<file path="src/rtl/shift_sequencer.sv">
`default_nettype none
// ============================================================================
// Module   : shift_sequencer
// Purpose  : Multi-cycle controller around a combinational single-step
//            shifter. It runs 0 to 2^CNT_W-1 single-bit shift steps and
//            presents a registered result with a sticky overflow flag through
//            a start/busy/done handshake.
// Revision : 1.0  initial release
// ----------------------------------------------------------------------------
// Ports
//   clk       in   system clock, rising edge
//   rst_n     in   asynchronous active-low reset
//   start     in   request a new shift; sampled only while idle
//   data_in   in   [WIDTH]  operand captured on an accepted start
//   dir       in   direction: 0 = left, 1 = right
//   amount    in   [CNT_W]  number of single-bit steps
//   sh_a      out  [WIDTH]  operand to the shifter (work register)
//   sh_sel    out  direction select to the shifter (latched dir)
//   sh_out    in   [WIDTH]  shifter result for the current sh_a/sh_sel
//   sh_ovf    in   shifter overflow for the current step
//   busy      out  high from accepted start through the done cycle
//   done      out  one-cycle pulse; result/overflow are valid from here on
//   result    out  [WIDTH]  registered final shift result
//   overflow  out  sticky OR of sh_ovf over every step of the operation
// ============================================================================
module shift_sequencer #(
  parameter int WIDTH = 16,
  parameter int CNT_W = 4
) (
  input  logic             clk,
  input  logic             rst_n,
  input  logic             start,
  input  logic [WIDTH-1:0] data_in,
  input  logic             dir,
  input  logic [CNT_W-1:0] amount,
  output logic [WIDTH-1:0] sh_a,
  output logic             sh_sel,
  input  logic [WIDTH-1:0] sh_out,
  input  logic             sh_ovf,
  output logic             busy,
  output logic             done,
  output logic [WIDTH-1:0] result,
  output logic             overflow
);

  typedef enum logic [1:0] {
    IDLE   = 2'd0,
    SHIFT  = 2'd1,
    FINISH = 2'd2
  } state_t;

  state_t           state;
  logic [WIDTH-1:0] work;
  logic             sel;
  logic [CNT_W-1:0] cnt;
  logic             ovf_acc;

  // The shifter sees only registered values, so there is no combinational
  // path from start/data_in to the shifter inputs.
  assign sh_a   = work;
  assign sh_sel = sel;

  // result/overflow are loaded on the edge that enters FINISH, which is the
  // same edge that raises done, so they are valid throughout the done cycle.
  always_ff @(posedge clk or negedge rst_n) begin
    if (!rst_n) begin
      state    <= IDLE;
      work     <= '0;
      sel      <= 1'b0;
      cnt      <= '0;
      ovf_acc  <= 1'b0;
      busy     <= 1'b0;
      done     <= 1'b0;
      result   <= '0;
      overflow <= 1'b0;
    end else begin
      done <= 1'b0;
      case (state)
        IDLE: begin
          if (start) begin
            work    <= data_in;
            sel     <= dir;
            cnt     <= amount;
            ovf_acc <= 1'b0;
            busy    <= 1'b1;
            if (amount != '0) begin
              state <= SHIFT;
            end else begin
              // Zero-length shift: the operand is the answer, no steps taken.
              state    <= FINISH;
              done     <= 1'b1;
              result   <= data_in;
              overflow <= 1'b0;
            end
          end
        end

        SHIFT: begin
          work    <= sh_out;
          ovf_acc <= ovf_acc | sh_ovf;
          cnt     <= cnt - CNT_W'(1);
          if (cnt == CNT_W'(1)) begin
            // Last step: take the shifter output directly so the result is
            // ready together with done.
            state    <= FINISH;
            done     <= 1'b1;
            result   <= sh_out;
            overflow <= ovf_acc | sh_ovf;
          end
        end

        FINISH: begin
          state <= IDLE;
          busy  <= 1'b0;
        end

        default: begin
          state <= IDLE;
          busy  <= 1'b0;
        end
      endcase
    end
  end

endmodule
`default_nettype wire
</file>
<file path="config.mk">
export PLATFORM = ihp-sg13g2
export DESIGN_NAME = shift_sequencer
export DESIGN_NICKNAME = d
export VERILOG_FILES = /design/src/rtl/shift_sequencer.sv
export SDC_FILE = /design/constraint.sdc
export NUM_CORES = 1
export LEC_CHECK = 0
export BUFFER_PORTS_ARGS = -buffer_cell sg13g2_buf_1
export CORE_AREA = 22 22 114 117
export DETAILED_ROUTE_END_ITERATION = 8
export DIE_AREA = 0 0 136 139
export PLACE_DENSITY = 0.69
export SLEW_MARGIN = 20
export SYNTH_ARGS = -nofsm -noshare
export SYNTH_HDL_FRONTEND = slang
export SYNTH_SLANG_ARGS = --single-unit
export TNS_END_PERCENT = 50
</file>
<file path="constraint.sdc">
create_clock -name clk -period 2.8 [get_ports clk]
set_input_delay 0.28 -clock clk [delete_from_list [all_inputs] [get_ports clk]]
set_output_delay 0.28 -clock clk [all_outputs]
set_load 0.02 [all_outputs]
</file>
# Yosys cells after proc, flatten, opt, wreduce, memory -nomap -nowiden
# Cells that the tools add are included.
[op_classes]
addsub = 1
mul = 0
div = 0
order_cmp = 0
n_eq_ne = 5
n_shift = 0
muxes = 24
n_bitwise = 2
reduce_logical = 8
[ops]
columns = ["op", "count"]
rows = [
  ["two-way mux 16 bit", 4],
  ["one-hot mux 16 bit (2 select lines)", 2],
  ["two-way mux 1 bit", 8],
  ["one-hot mux 1 bit (2 select lines)", 4],
  ["one-hot mux 4 bit (2 select lines)", 1],
  ["AND reduction 2 bit", 4],
  ["two-way mux 2 bit", 3],
  ["inequality test 2 bit (second input constant)", 3],
  ["== test 4 x 1 -> 1 bit (second input constant)", 1],
  ["two-way mux 4 bit", 1],
  ["one-hot mux 2 bit (2 select lines)", 1],
  ["AND reduction 4 bit", 1],
  ["nonzero test 4 bit", 1],
  ["subtractor 4 x 1 -> 4 bit (second input constant)", 1],
  ["== test 2 x 1 -> 1 bit (second input constant)", 1],
  ["zero test 2 bit", 1],
  ["nonzero test 2 bit", 1],
  ["inverter 1 bit", 1],
  ["bitwise OR 1 bit", 1],
]
[word_totals]
ff_bits = 43
latch_bits = 0
ramBits = 0
romBits = 0
inputBits = 41
out_inout_bits = 36
mem_count = 0

# Logic depth before layout (Yosys ltp)
# Gate-level depths: netlist (run 1).
[depth]
word_depth = 4
ltp_mapped = 7

# Worst setup path before layout (run 1)
# Ideal clock, no wire load.
[synth_timing]
kind = "input -> register"
from = "input start"
to = "register result[1]"
setup_ns = 0.122
t_arrival_ns = 0.971
t_required_ns = 2.678
setup_slack_ns = 1.707
path_stages = 7
n_path_buf = 3
cell_sequence = "nor2b_2 -> and2_1 -> buf_8 -> a22oi_1 -> buf_4 -> buf_16 -> mux2_1"
[synth_via]
elab_chain_cells = 2
[synth_lines]
columns = ["item", "line", "rtl"]
rows = [
  ["from (decl)", "32", "input logic start,"],
  ["inequality test 2 bit (no source line)", "-", ""],
  ["AND reduction 4 bit (no source line)", "-", ""],
  ["to (signal assigned)", "92", "result <= data_in;"],
  ["to (signal assigned)", "107", "result <= sh_out;"],
  ["to (decl)", "42", "output logic [WIDTH-1:0] result,"],
]
# No other way between the ends.
# A chain may end at the register's enable or synchronous reset.

# Worst setup path after layout (run 1)
[layout_timing]
from = "register state[0]"
to = "register result[11]"
[layout_via]
elab_chain_cells = 3
word_cells_on_any_way = 8
cone_classes = "eq/ne (4); mux (1); reduce/logical (3)"
[layout_lines]
columns = ["item", "line", "rtl"]
rows = [
  ["from (decl)", "52", "state_t state;"],
  ["from (signal assigned)", "67", "state <= IDLE;"],
  ["from (signal assigned)", "87", "state <= SHIFT;"],
  ["from (signal assigned)", "90", "state <= FINISH;"],
  ["== test 2 x 1 -> 1 bit or zero test 2 bit (tied branches)", "78", "case (state)"],
  ["inequality test 2 bit (no source line) or nonzero test 2 bit (tied branches)", "-", ""],
  ["AND reduction 4 bit (no source line)", "-", ""],
]
# Several ways; a longest one is shown, not always the timed one.

==> results of run 1 <==
[final timing paths]
| check | slack (ns) | from | end | cells after the start |
|---|---|---|---|---|
| max reg2reg | 1.42 | state[0] | result[11] | 5 |
| max in group asynchronous | 1.94 | rst_n | sh_a[7] | 3 |
| max | 1.42 | state[0] | result[11] | 5 |
| min in group asynchronous | 0.32 | rst_n | state[0] | 1 |
| min | 0.24 | dir | sh_sel | 2 |
| min reg2reg | 0.29 | ovf_acc | ovf_acc | 2 |
[worst reg2reg max path: stages, from the launching register on]
cell and delay (ns):
dfrbpq_1 0.24, inv_1 0.09, and2_1 0.18, a22oi_1 0.26, buf_1 0.28, mux2_1 0.22
[placed cells by master (no fill, tap or decap), types with 2 or more instances in the layout]
cell type   n
dfrbpq_1   43
a21o_1      2
nand2b_1    2
inv_1      11
o21ai_1     7
a21oi_1     3
nor2_1      2
nor4_2      2
mux2_1     51
buf_4       9
nor3_1      2
nor4_1      2
buf_1      89
a22oi_1     3
[area by class of cell]
cell class / count / area (µm²)
fill: 467 / 4090
sequential: 43 / 2110
multi-input combinational: 84 / 1280
timing repair buffer: 89 / 646
clock buffer: 9 / 131
inverter: 7 / 39.9
clock inverter: 5 / 27.2
[registers in the layout, summed over array words and instances, names as in the netlist]
name and flops:
sh_sel 1, sh_a 16, ovf_acc 1, overflow 1
state 2, result 16, done 1, cnt 4
busy 1
[power by group through the flow]
stage	combinational [mW]	clock [mW]	sequential [mW]
after detailed placement	0.899	0	1.38
after global routing	0.964	0.294	1.39
after global placement	0.888	0	1.38
after CTS	0.906	0.269	1.37
final	0.886	0.262	1.37
after floorplan	0.511	0	1.50
[per-stage QoR]
stage,total power [mW],utilization,instance area [µm²],std cells
6_report,2.51,0.508,4230,237
5_1_grt,2.65,0.508,4230,237
4_1_cts,2.55,0.508,4230,237
3_5_place_dp,2.28,0.489,4070,223
3_3_place_gp,2.26,0.489,4070,223
2_1_floorplan,2.01,-,3530,141
[kinds of logic (layout without fill, tap and decap cells)]
group	Yosys count	in the layout
flops	43	43
xor+xnor	1	1
simple gates	16	16
buf+inv	14	110
compound gates	16	16
mux	51	51
[layer usage]
metal	up-vias	track usage	part of all wire
Metal1	729	-	-
Metal2	625	0.132	0.51
Metal3	20	0.0889	0.47
Metal4	0	0	0.015
Metal5	-	0	0
==> metrics.txt, run 1 <==
hold buffers post-CTS 0; nets 275; DP Wirelength between 5 and 6 mm; sum of buffers and inverters on the critical path 2; Synth Net Count around 180; cell area after synthesis 3530 µm²; max_cap viols 0; per-cell routed wire length just over 30 µm; Clk network pwr share 0.104; Total Routed Length 7.27 mm; DIE HEIGHT 139 µm; Max Slew Vio Count 0; Port Buf Inserts 76; Crit path max-delay family buffers and inverters; unrepaired setup endpoints after global routing no; fraction of layout cells with a size suffix above 1 0.0549; post-synthesis simple-gate area fraction 0.0488; total track usage 0.0542; post-layout min period 1.38 ns; cell internal pwr 1.80 mW; Req. time, crit path 2.91 ns; DRT Pass-1 Iters 4; post-synthesis mux area share 0.262; Main synth FF type dfrbpq_1; DRC 0; clock skew 0.00484 ns; worst vdd ir approximately 0.0048 V; synth unique cells 25; Clock Sinks 43; Fmax about 730 MHz; area share of the largest cell type after synthesis 0.596; Setup Crit Path Kind reg2reg; syn_area_per_cell 25.1 µm²; Inserted Clock Buffers 9; LEAKAGE about 280 nW; TritonCTS clock tree built; first-pass GRT wire length 10.7 mm; Root Driver buf_4; DR iter-0 viols 73; Crit. End Element register; Final TNS setup 0 ns; sw frac 0.283; final hold violations 0; Starting Density 0.425; Critical Path Max Stage Delay 0.27 ns; Metal4 WL 109 µm; Final Worst Setup Slack 1.42 ns; combinational fraction of design power 0.352; flops & latches, synth 43; Core Region ~8300 µm²; clock buffer depth 2; XOR/XNOR share of the synthesized area 0.00411; antenna diode count 0; Die ar. 18900 µm²; vias in the first global route 1449; P_sw 0.712 mW; pre-CTS setup slack 1.31 ns; # Taps 0; Clk Latency, worst-skew pair 0.23 ns; main combinational cell family by area after synthesis multiplexers; CP Launch Type register; Min Hold Slack 0.241 ns; status complete, no violations; synth top area cells dfrbpq_1 (60%), mux2_1 (26%), o21ai_1 (1.8%), buf_16 (1.3%), nor4_2 (1.2%); slew margin rel. 0.876; vias post-DR 1374; gr ovfl total 0; pins over their fanout limit 0; io pins just under 80; Cell Rows 24; # H-tree levels 3; Die W about 140 µm; pwr dens 595 nW/µm²; Synth top cells by count mux2_1 (51), dfrbpq_1 (43), o21ai_1 (7), inv_1 (6), buf_1 (4); CTS clk-pin slew, worst paths 0.05 ns; top-count cell post-synth mux2_1; WL Metal2 3.74 mm; # resized after CTS 0; Seq/Total Area, Yosys 0.596; GPL Wtd Cong 0.502; initial antenna violation count 0; # setup viols final 0; Synth Warn # 1; synthesis-to-finish area growth 19.6%; Hold Crit Class in2reg; Metal3 wire len 3.42 mm; largest net degree at the start of global routing 9; critical-path cell with the highest stage delay buf_1; compound-gate portion of the synthesized area 0.0462; register share of total power 0.544; vias per cell about 5.8; period utilization 0.492; Worst-Margin Slew 0.312 ns; cell count after synthesis 141; dominant cell type by area after synthesis dfrbpq_1; worst-path cell chain inv_1, and2_1, a22oi_1, buf_1, mux2_1; DRT antenna net count 0; WP data arrival around 1.5 ns; Post-CTS Setup Bufs 0; crit-path max FO 8
(Power assumes the default switching activity.)
==> run 2, diff against run 1 <==
--- a/config.mk
+++ b/config.mk
@@ -9,7 +9,7 @@
 export CORE_AREA = 22 22 114 117
 export DETAILED_ROUTE_END_ITERATION = 8
 export DIE_AREA = 0 0 136 139
-export PLACE_DENSITY = 0.69
+export PLACE_DENSITY = 0.72
 export SLEW_MARGIN = 20
 export SYNTH_ARGS = -nofsm -noshare
 export SYNTH_HDL_FRONTEND = slang
==> constraint.sdc (replaced) <==
create_clock -name clk -period 1.15 [get_ports clk]
set_input_delay 0.115 -clock clk [delete_from_list [all_inputs] [get_ports clk]]
set_output_delay 0.115 -clock clk [all_outputs]
set_load 0.02 [all_outputs]
==> run 2 against run 1 <==
Effect of this change: first-iteration DRC count is 44% lower; sequential cell count stayed put; register-to-register slack worse by 1.3 ns; final cell count is 3.8% higher; design area is 1.8% higher; critical path depth stayed put; clock skew is 0.0013 ns higher; fmax is 28% higher; core utilization is 0.92 points higher; total power is 150% higher; die area stayed put; largest cell class unchanged; highest routed layer unchanged.
==> metrics.txt, run 2 (synthesis results as in run 1) <==
status complete, no violations (unchanged); LEAKAGE 277 nW (was 280 nW); DRT Pass-1 Iters 4 (unchanged); # Taps 0 (unchanged); Final TNS setup 0 ns (unchanged); crit-path max FO 6 (was 8); final hold violations 0 (unchanged); antenna diode count 0 (unchanged); placed cell areas 4140 µm² (was 4070 µm²); Final Instance Area 4300 µm² (was 4230 µm²); CTS clk-pin slew, worst paths 0.04 ns (was 0.05 ns); nets 284 (was 275); initial antenna violation count 0 (unchanged); DP Wirelength 5.92 mm (was 5.94 mm); Overall Power 6.17 mW (was 2.51 mW); # setup viols final 0 (unchanged); first-pass GRT wire length 10.7 mm (about the same); Clk Latency, worst-skew pair 0.23 ns (about the same); DIE HEIGHT 139 µm (unchanged); Total Routed Length 7.22 mm (was 7.27 mm); DR iter-0 viols 41 (was 73); Clock Sinks 43 (unchanged); Crit. End Element register (unchanged); Setup Crit Path Kind reg2reg (unchanged); clock buffer depth 2 (unchanged); hold buffers post-CTS 0 (unchanged); gr ovfl total 0 (unchanged); most frequent cells in the layout buf_1 (92), mux2_1 (51), dfrbpq_1 (43), inv_1 (11), buf_4 (9) (was buf_1 (89), mux2_1 (51), dfrbpq_1 (43), inv_1 (11), buf_4 (9)); vias in the first global route 1485 (was 1449); TritonCTS clock tree built (unchanged); # H-tree levels 3 (unchanged); Inserted Clock Buffers 9 (unchanged); vias post-DR 1349 (was 1374); DRT antenna net count 0 (unchanged); Port Buf Inserts 76 (unchanged); clock skew 0.00614 ns (was 0.00484 ns); Die ar. 18900 µm² (unchanged); GPL Wtd Cong 0.556 (was 0.502); CP Launch Type register (unchanged); per-cell routed wire length 29.4 µm (was 30.7 µm); Cell Rows 24 (unchanged); fraction of layout cells with a size suffix above 1 0.0772 (was 0.0549); pins over their fanout limit 0 (unchanged); total track usage 0.0536 (was 0.0542); DRC 0 (unchanged); io pins 77 (unchanged); pwr dens 1440 nW/µm² (was 595 nW/µm²); vias per cell 5.48 (was 5.80); Worst-Margin Slew 0.318 ns (was 0.312 ns); largest net degree at the start of global routing 9 (unchanged); Die W 136 µm (unchanged); synthesis-to-finish area growth 21.7% (was 19.6%); period utilization 0.934 (was 0.492); Core Region 8320 µm² (unchanged); Hold Crit Class in2reg (unchanged); Root Driver buf_4 (unchanged); WP data arrival 1.19 ns (was 1.49 ns); post-layout min period 1.07 ns (was 1.38 ns); Starting Density 0.425 (unchanged); unrepaired setup endpoints after global routing no (unchanged); Max Slew Vio Count 0 (unchanged); Req. time, crit path 1.26 ns (was 2.91 ns); max_cap viols 0 (unchanged); slew margin rel. 0.873 (was 0.876); final core occ 0.517 (was 0.508); commonest non-fill, non-tap cell in the layout buf_1 (unchanged); Fmax 931 MHz (was 726 MHz); worst vdd ir 0.00706 V (was 0.00477 V)
==> run 2: cell types whose count changed in the layout (fill, tap and decap cells not counted), sizes merged <==
cell / change
buf: +9
==> run 2: metal layers <==
layer / GRT usage / wire [µm] / vias to the layer above
Metal4: 0 / 31 / 0
Metal2: 0.123 / 3450 / 599
Metal1: - / - / 744
Metal5: 0 / 0 / -
Metal3: 0.0938 / 3750 / 6
==> run 2: layout make-up <==
class                   count  area [µm²]
inverters                   7        39.9
flip-flops and latches     43        2110
fillers                   453        4020
repair buffers             98         722
clock buffers               9         131
clock inverters             5        27.2
multi-input cells          84        1280
==> run 2: repair_timing <==
item / 4_1_cts / 5_1_grt
setup buffers: 0 / 0
gates resized for setup: 0 / 1
endpoints found under the setup margin: 0 / 1
==> run 2: worst max-delay path: stages, from the launching register on <==
cell      delay (ns)
dfrbpq_1        0.18
buf_1           0.10
o21ai_1         0.13
buf_2           0.15
buf_1           0.19
mux2_1          0.20
==> run 2: worst paths after layout <==
path | cells past startpoint | to | start | slack (ns)
hold reg to reg | 2 | ovf_acc | ovf_acc | 0.29
setup / recovery | 5 | sh_a[11] | state[0] | 0.08
setup reg to reg | 5 | sh_a[11] | state[0] | 0.08
min in group asynchronous | 1 | sh_a[3] | rst_n | 0.21
max in group asynchronous | 3 | ovf_acc | rst_n | 0.63
hold / removal | 2 | sh_sel | dir | 0.07
==> run 2: stage by stage <==
stage | setup WS, ns | instances | hold WS [ns]
finish | 0.0754 | 246 | 0.0743
CTS | 0.0629 | 246 | 0.0658
detailed placement | 0.0788 | 232 | 0.278
floorplan | 0.131 | 141 | 0.212
global placement | 0.0673 | 232 | 0.271
global route | 0.00250 | 246 | 0.0483
==> run 2: power breakdown <==
group          total (mW)  switching (mW)  internal [mW]
Sequential           3.31           0.265           3.04
Combinational        2.22            1.14           1.09
Clock               0.641           0.340          0.300
==> run 3, diff against run 2 <==
--- a/config.mk
+++ b/config.mk
@@ -5,11 +5,12 @@
 export SDC_FILE = /design/constraint.sdc
 export NUM_CORES = 1
 export LEC_CHECK = 0
+export ABC_AREA = 1
 export BUFFER_PORTS_ARGS = -buffer_cell sg13g2_buf_1
-export CORE_AREA = 22 22 114 117
+export CORE_AREA = 22 22 116 119
 export DETAILED_ROUTE_END_ITERATION = 8
-export DIE_AREA = 0 0 136 139
-export PLACE_DENSITY = 0.72
+export DIE_AREA = 0 0 138 141
+export PLACE_DENSITY = 0.71
 export SLEW_MARGIN = 20
 export SYNTH_ARGS = -nofsm -noshare
 export SYNTH_HDL_FRONTEND = slang
==> run 3 against run 2 <==
Effect of this change: core utilization down 0.52 points; sequential share of layout area down 2.5 points; routed wire length up 11%; first-iteration DRC count up 56%; global-route usage up 0.37 points; critical path type unchanged.
==> metrics.txt, run 3 <==
placed cell areas 4350 µm² (was 4140 µm²); CP Launch Type register (unchanged); period utilization 0.908 (was 0.934); first-pass GRT wire length 12.1 mm (was 10.7 mm); Clk Latency, worst-skew pair 0.23 ns (about the same); area share of the largest cell type after synthesis 0.569 (was 0.596); post-layout min period 1.04 ns (was 1.07 ns); TritonCTS clock tree built (unchanged); status complete, no violations (unchanged); cell area after synthesis 3700 µm² (was 3530 µm²); CTS clk-pin slew, worst paths 0.05 ns (was 0.04 ns); Synth Net Count 262 (was 182); # H-tree levels 3 (unchanged); Setup Crit Path Kind reg2reg (unchanged); worst flop-to-flop path endpoint result[6] (was sh_a[11]); # setup viols final 0 (unchanged); DR iter-0 viols 64 (was 41); max_cap viols 0 (unchanged); Final Instance Area 4530 µm² (was 4300 µm²); cell count after synthesis 221 (was 141); Root Driver buf_4 (unchanged); Crit. End Element register (unchanged); Die ar. 19500 µm² (was 18900 µm²); Fmax 957 MHz (was 931 MHz); Clock Sinks 43 (unchanged); Final Worst Setup Slack 0.105 ns (was 0.0754 ns); initial antenna violation count 0 (unchanged); nets 369 (was 284); Inserted Clock Buffers 9 (unchanged); Max Slew Vio Count 0 (unchanged); clock buffer depth 2 (unchanged); Hold Path Cell Cnt 2 (unchanged); Worst-Margin Slew 0.242 ns (was 0.318 ns); Synth Warn # 1 (unchanged); synthesis-to-finish area growth 22.4% (was 21.7%); gr ovfl total 0 (unchanged); vias post-DR 1718 (was 1349); top-count cell post-synth nand2_1 (was mux2_1); flops & latches, synth 43 (unchanged); unrepaired setup endpoints after global routing no (unchanged); synth top area cells dfrbpq_1 (57%), nand2_1 (11%), mux2_1 (8.3%), o21ai_1 (5.6%), nand3_1 (5.1%) (was dfrbpq_1 (60%), mux2_1 (26%), o21ai_1 (1.8%), buf_16 (1.3%), nor4_2 (1.2%)); dominant cell type by area after synthesis dfrbpq_1 (unchanged); Port Buf Inserts 76 (unchanged); sum of buffers and inverters on the critical path 3 (unchanged); critical-path cell with the highest stage delay dfrbpq_1 (was mux2_1); pwr dens 1380 nW/µm² (was 1440 nW/µm²); non-filler cells, final 331 (was 246); dpl cells 316 (was 232); vias per cell 5.19 (was 5.48); DRC 0 (unchanged); hold buffers post-CTS 0 (unchanged); Die W 138 µm (was 136 µm); Crit path max-delay family buffers and inverters (unchanged); Seq/Total Area, Yosys 0.569 (was 0.596); Critical Path Max Stage Delay 0.21 ns (was 0.20 ns); commonest non-fill, non-tap cell in the layout buf_1 (unchanged); Reg2Reg Depth 7 (was 5); Hold Startpoint dir (unchanged); Hold Crit Class in2reg (unchanged); Critical Path Most Common Cell nand2_1 (was buf_1); vias in the first global route 1840 (was 1485); Starting Density 0.418 (was 0.425); largest net degree at the start of global routing 9 (unchanged); Main synth FF type dfrbpq_1 (unchanged); pre-CTS setup slack 0.0470 ns (was 0.0788 ns); Cell Rows 25 (was 24); DP Wirelength 6.68 mm (was 5.92 mm); crit-path max FO 6 (unchanged); total track usage 0.0573 (was 0.0536); Min Hold Slack 0.0687 ns (was 0.0743 ns); Total Routed Length 8.04 mm (was 7.22 mm); io pins 77 (unchanged); FF-to-FF Start state[0] (unchanged); per-cell routed wire length 24.3 µm (was 29.4 µm); Synth top cells by count nand2_1 (58), dfrbpq_1 (43), inv_1 (28), o21ai_1 (23), nand3_1 (21) (was mux2_1 (51), dfrbpq_1 (43), o21ai_1 (7), inv_1 (6), buf_1 (4)); most frequent cells in the layout buf_1 (99), nand2_1 (57), dfrbpq_1 (43), inv_1 (33), o21ai_1 (23) (was buf_1 (92), mux2_1 (51), dfrbpq_1 (43), inv_1 (11), buf_4 (9)); Req. time, crit path 1.26 ns (about the same); hold endpoint sh_sel (unchanged); GPL Wtd Cong 0.514 (was 0.556); DRT Pass-1 Iters 4 (unchanged); synth unique cells 19 (was 25); Core Region 8850 µm² (was 8320 µm²); fraction of layout cells with a size suffix above 1 0.0634 (was 0.0772); antenna diode count 0 (unchanged); DRT antenna net count 0 (unchanged); # Taps 0 (unchanged); clock skew 0.00537 ns (was 0.00614 ns); LEAKAGE 287 nW (was 277 nW); final hold violations 0 (unchanged); slew margin rel. 0.904 (was 0.873); pins over their fanout limit 0 (unchanged); worst-path cell chain o21ai_1, inv_2, nand3_1, buf_4, buf_1, nand2_1, nand2_1 (was buf_1, o21ai_1, buf_2, buf_1, mux2_1); Final TNS setup 0 ns (unchanged); worst vdd ir 0.0186 V (was 0.00706 V); DIE HEIGHT 141 µm (was 139 µm); syn_area_per_cell 16.7 µm² (was 25.1 µm²); WP data arrival 1.16 ns (was 1.19 ns); r2r setup slk 0.11 ns (was 0.08 ns)
==> run 3: cell count changes in the layout (fill, tap and decap cells not counted), moves of 3 or more <==
cell,previous run,this run
o21ai_1,7,23
nand3_1,1,21
inv_1,11,33
nand2_1,1,57
a22oi_1,3,0
nor2_1,2,9
buf_1,92,99
mux2_1,51,17
==> run 3: kinds of logic (layout without fill, tap and decap cells) <==
kind of cell,after synthesis,count (layout),synth area share
compound gates,29,29,0.0735
xor+xnor,1,1,0.00392
simple gates,91,91,0.191
buf+inv,40,150,0.0794
flops,43,43,0.569
mux,17,17,0.0833
==> run 3: repair_timing <==
item	4_1_cts	5_1_grt
setup endpoints to repair	0	15
gates resized for setup	0	2
hold endpoints to repair	0	0
setup buffers	0	1
==> run 3: worst max path at each step <==
stage                         from         end  slack (ns)  depth (start not counted)
after floorplan             cnt[1]   result[1]        0.25                          8
after global placement    state[1]   result[6]        0.08                          7
after detailed placement  state[1]   result[6]        0.05                          7
after CTS                 state[1]   result[6]        0.02                          7
after global routing      state[0]  result[11]        0.01                          7
final                     state[0]   result[6]        0.11                          7
==> run 3: power breakdown <==
part | internal [mW] | switching, mW | total (mW)
sequential | 3.05 | 0.229 | 3.28
clock | 0.300 | 0.334 | 0.635
combinational | 0.909 | 1.43 | 2.34
==> run 3: cell type report <==
class / count / area, µm²
Sequential cell: 43 / 2110
Multi-Input combinational cell: 138 / 1300
Fill cell: 532 / 4320
Clock inverter: 5 / 27.2
Clock buffer: 9 / 131
Timing Repair Buffer: 106 / 793
Inverter: 30 / 167
==> run 3: through the flow <==
stage	power [mW]	util
final	6.25	0.512
after global routing	6.63	0.512
after CTS	6.29	0.510
after detailed placement	5.65	0.492
after global placement	5.59	0.492
after floorplan	4.88	-
==> run 3: layer usage <==
metal / track usage / routed length (µm) / share of wire
Metal2: 0.161 / 4770 / 0.59
Metal5: 0 / 0 / 0
Metal3: 0.0798 / 3250 / 0.40
Metal4: 0 / 28 / 0.0035
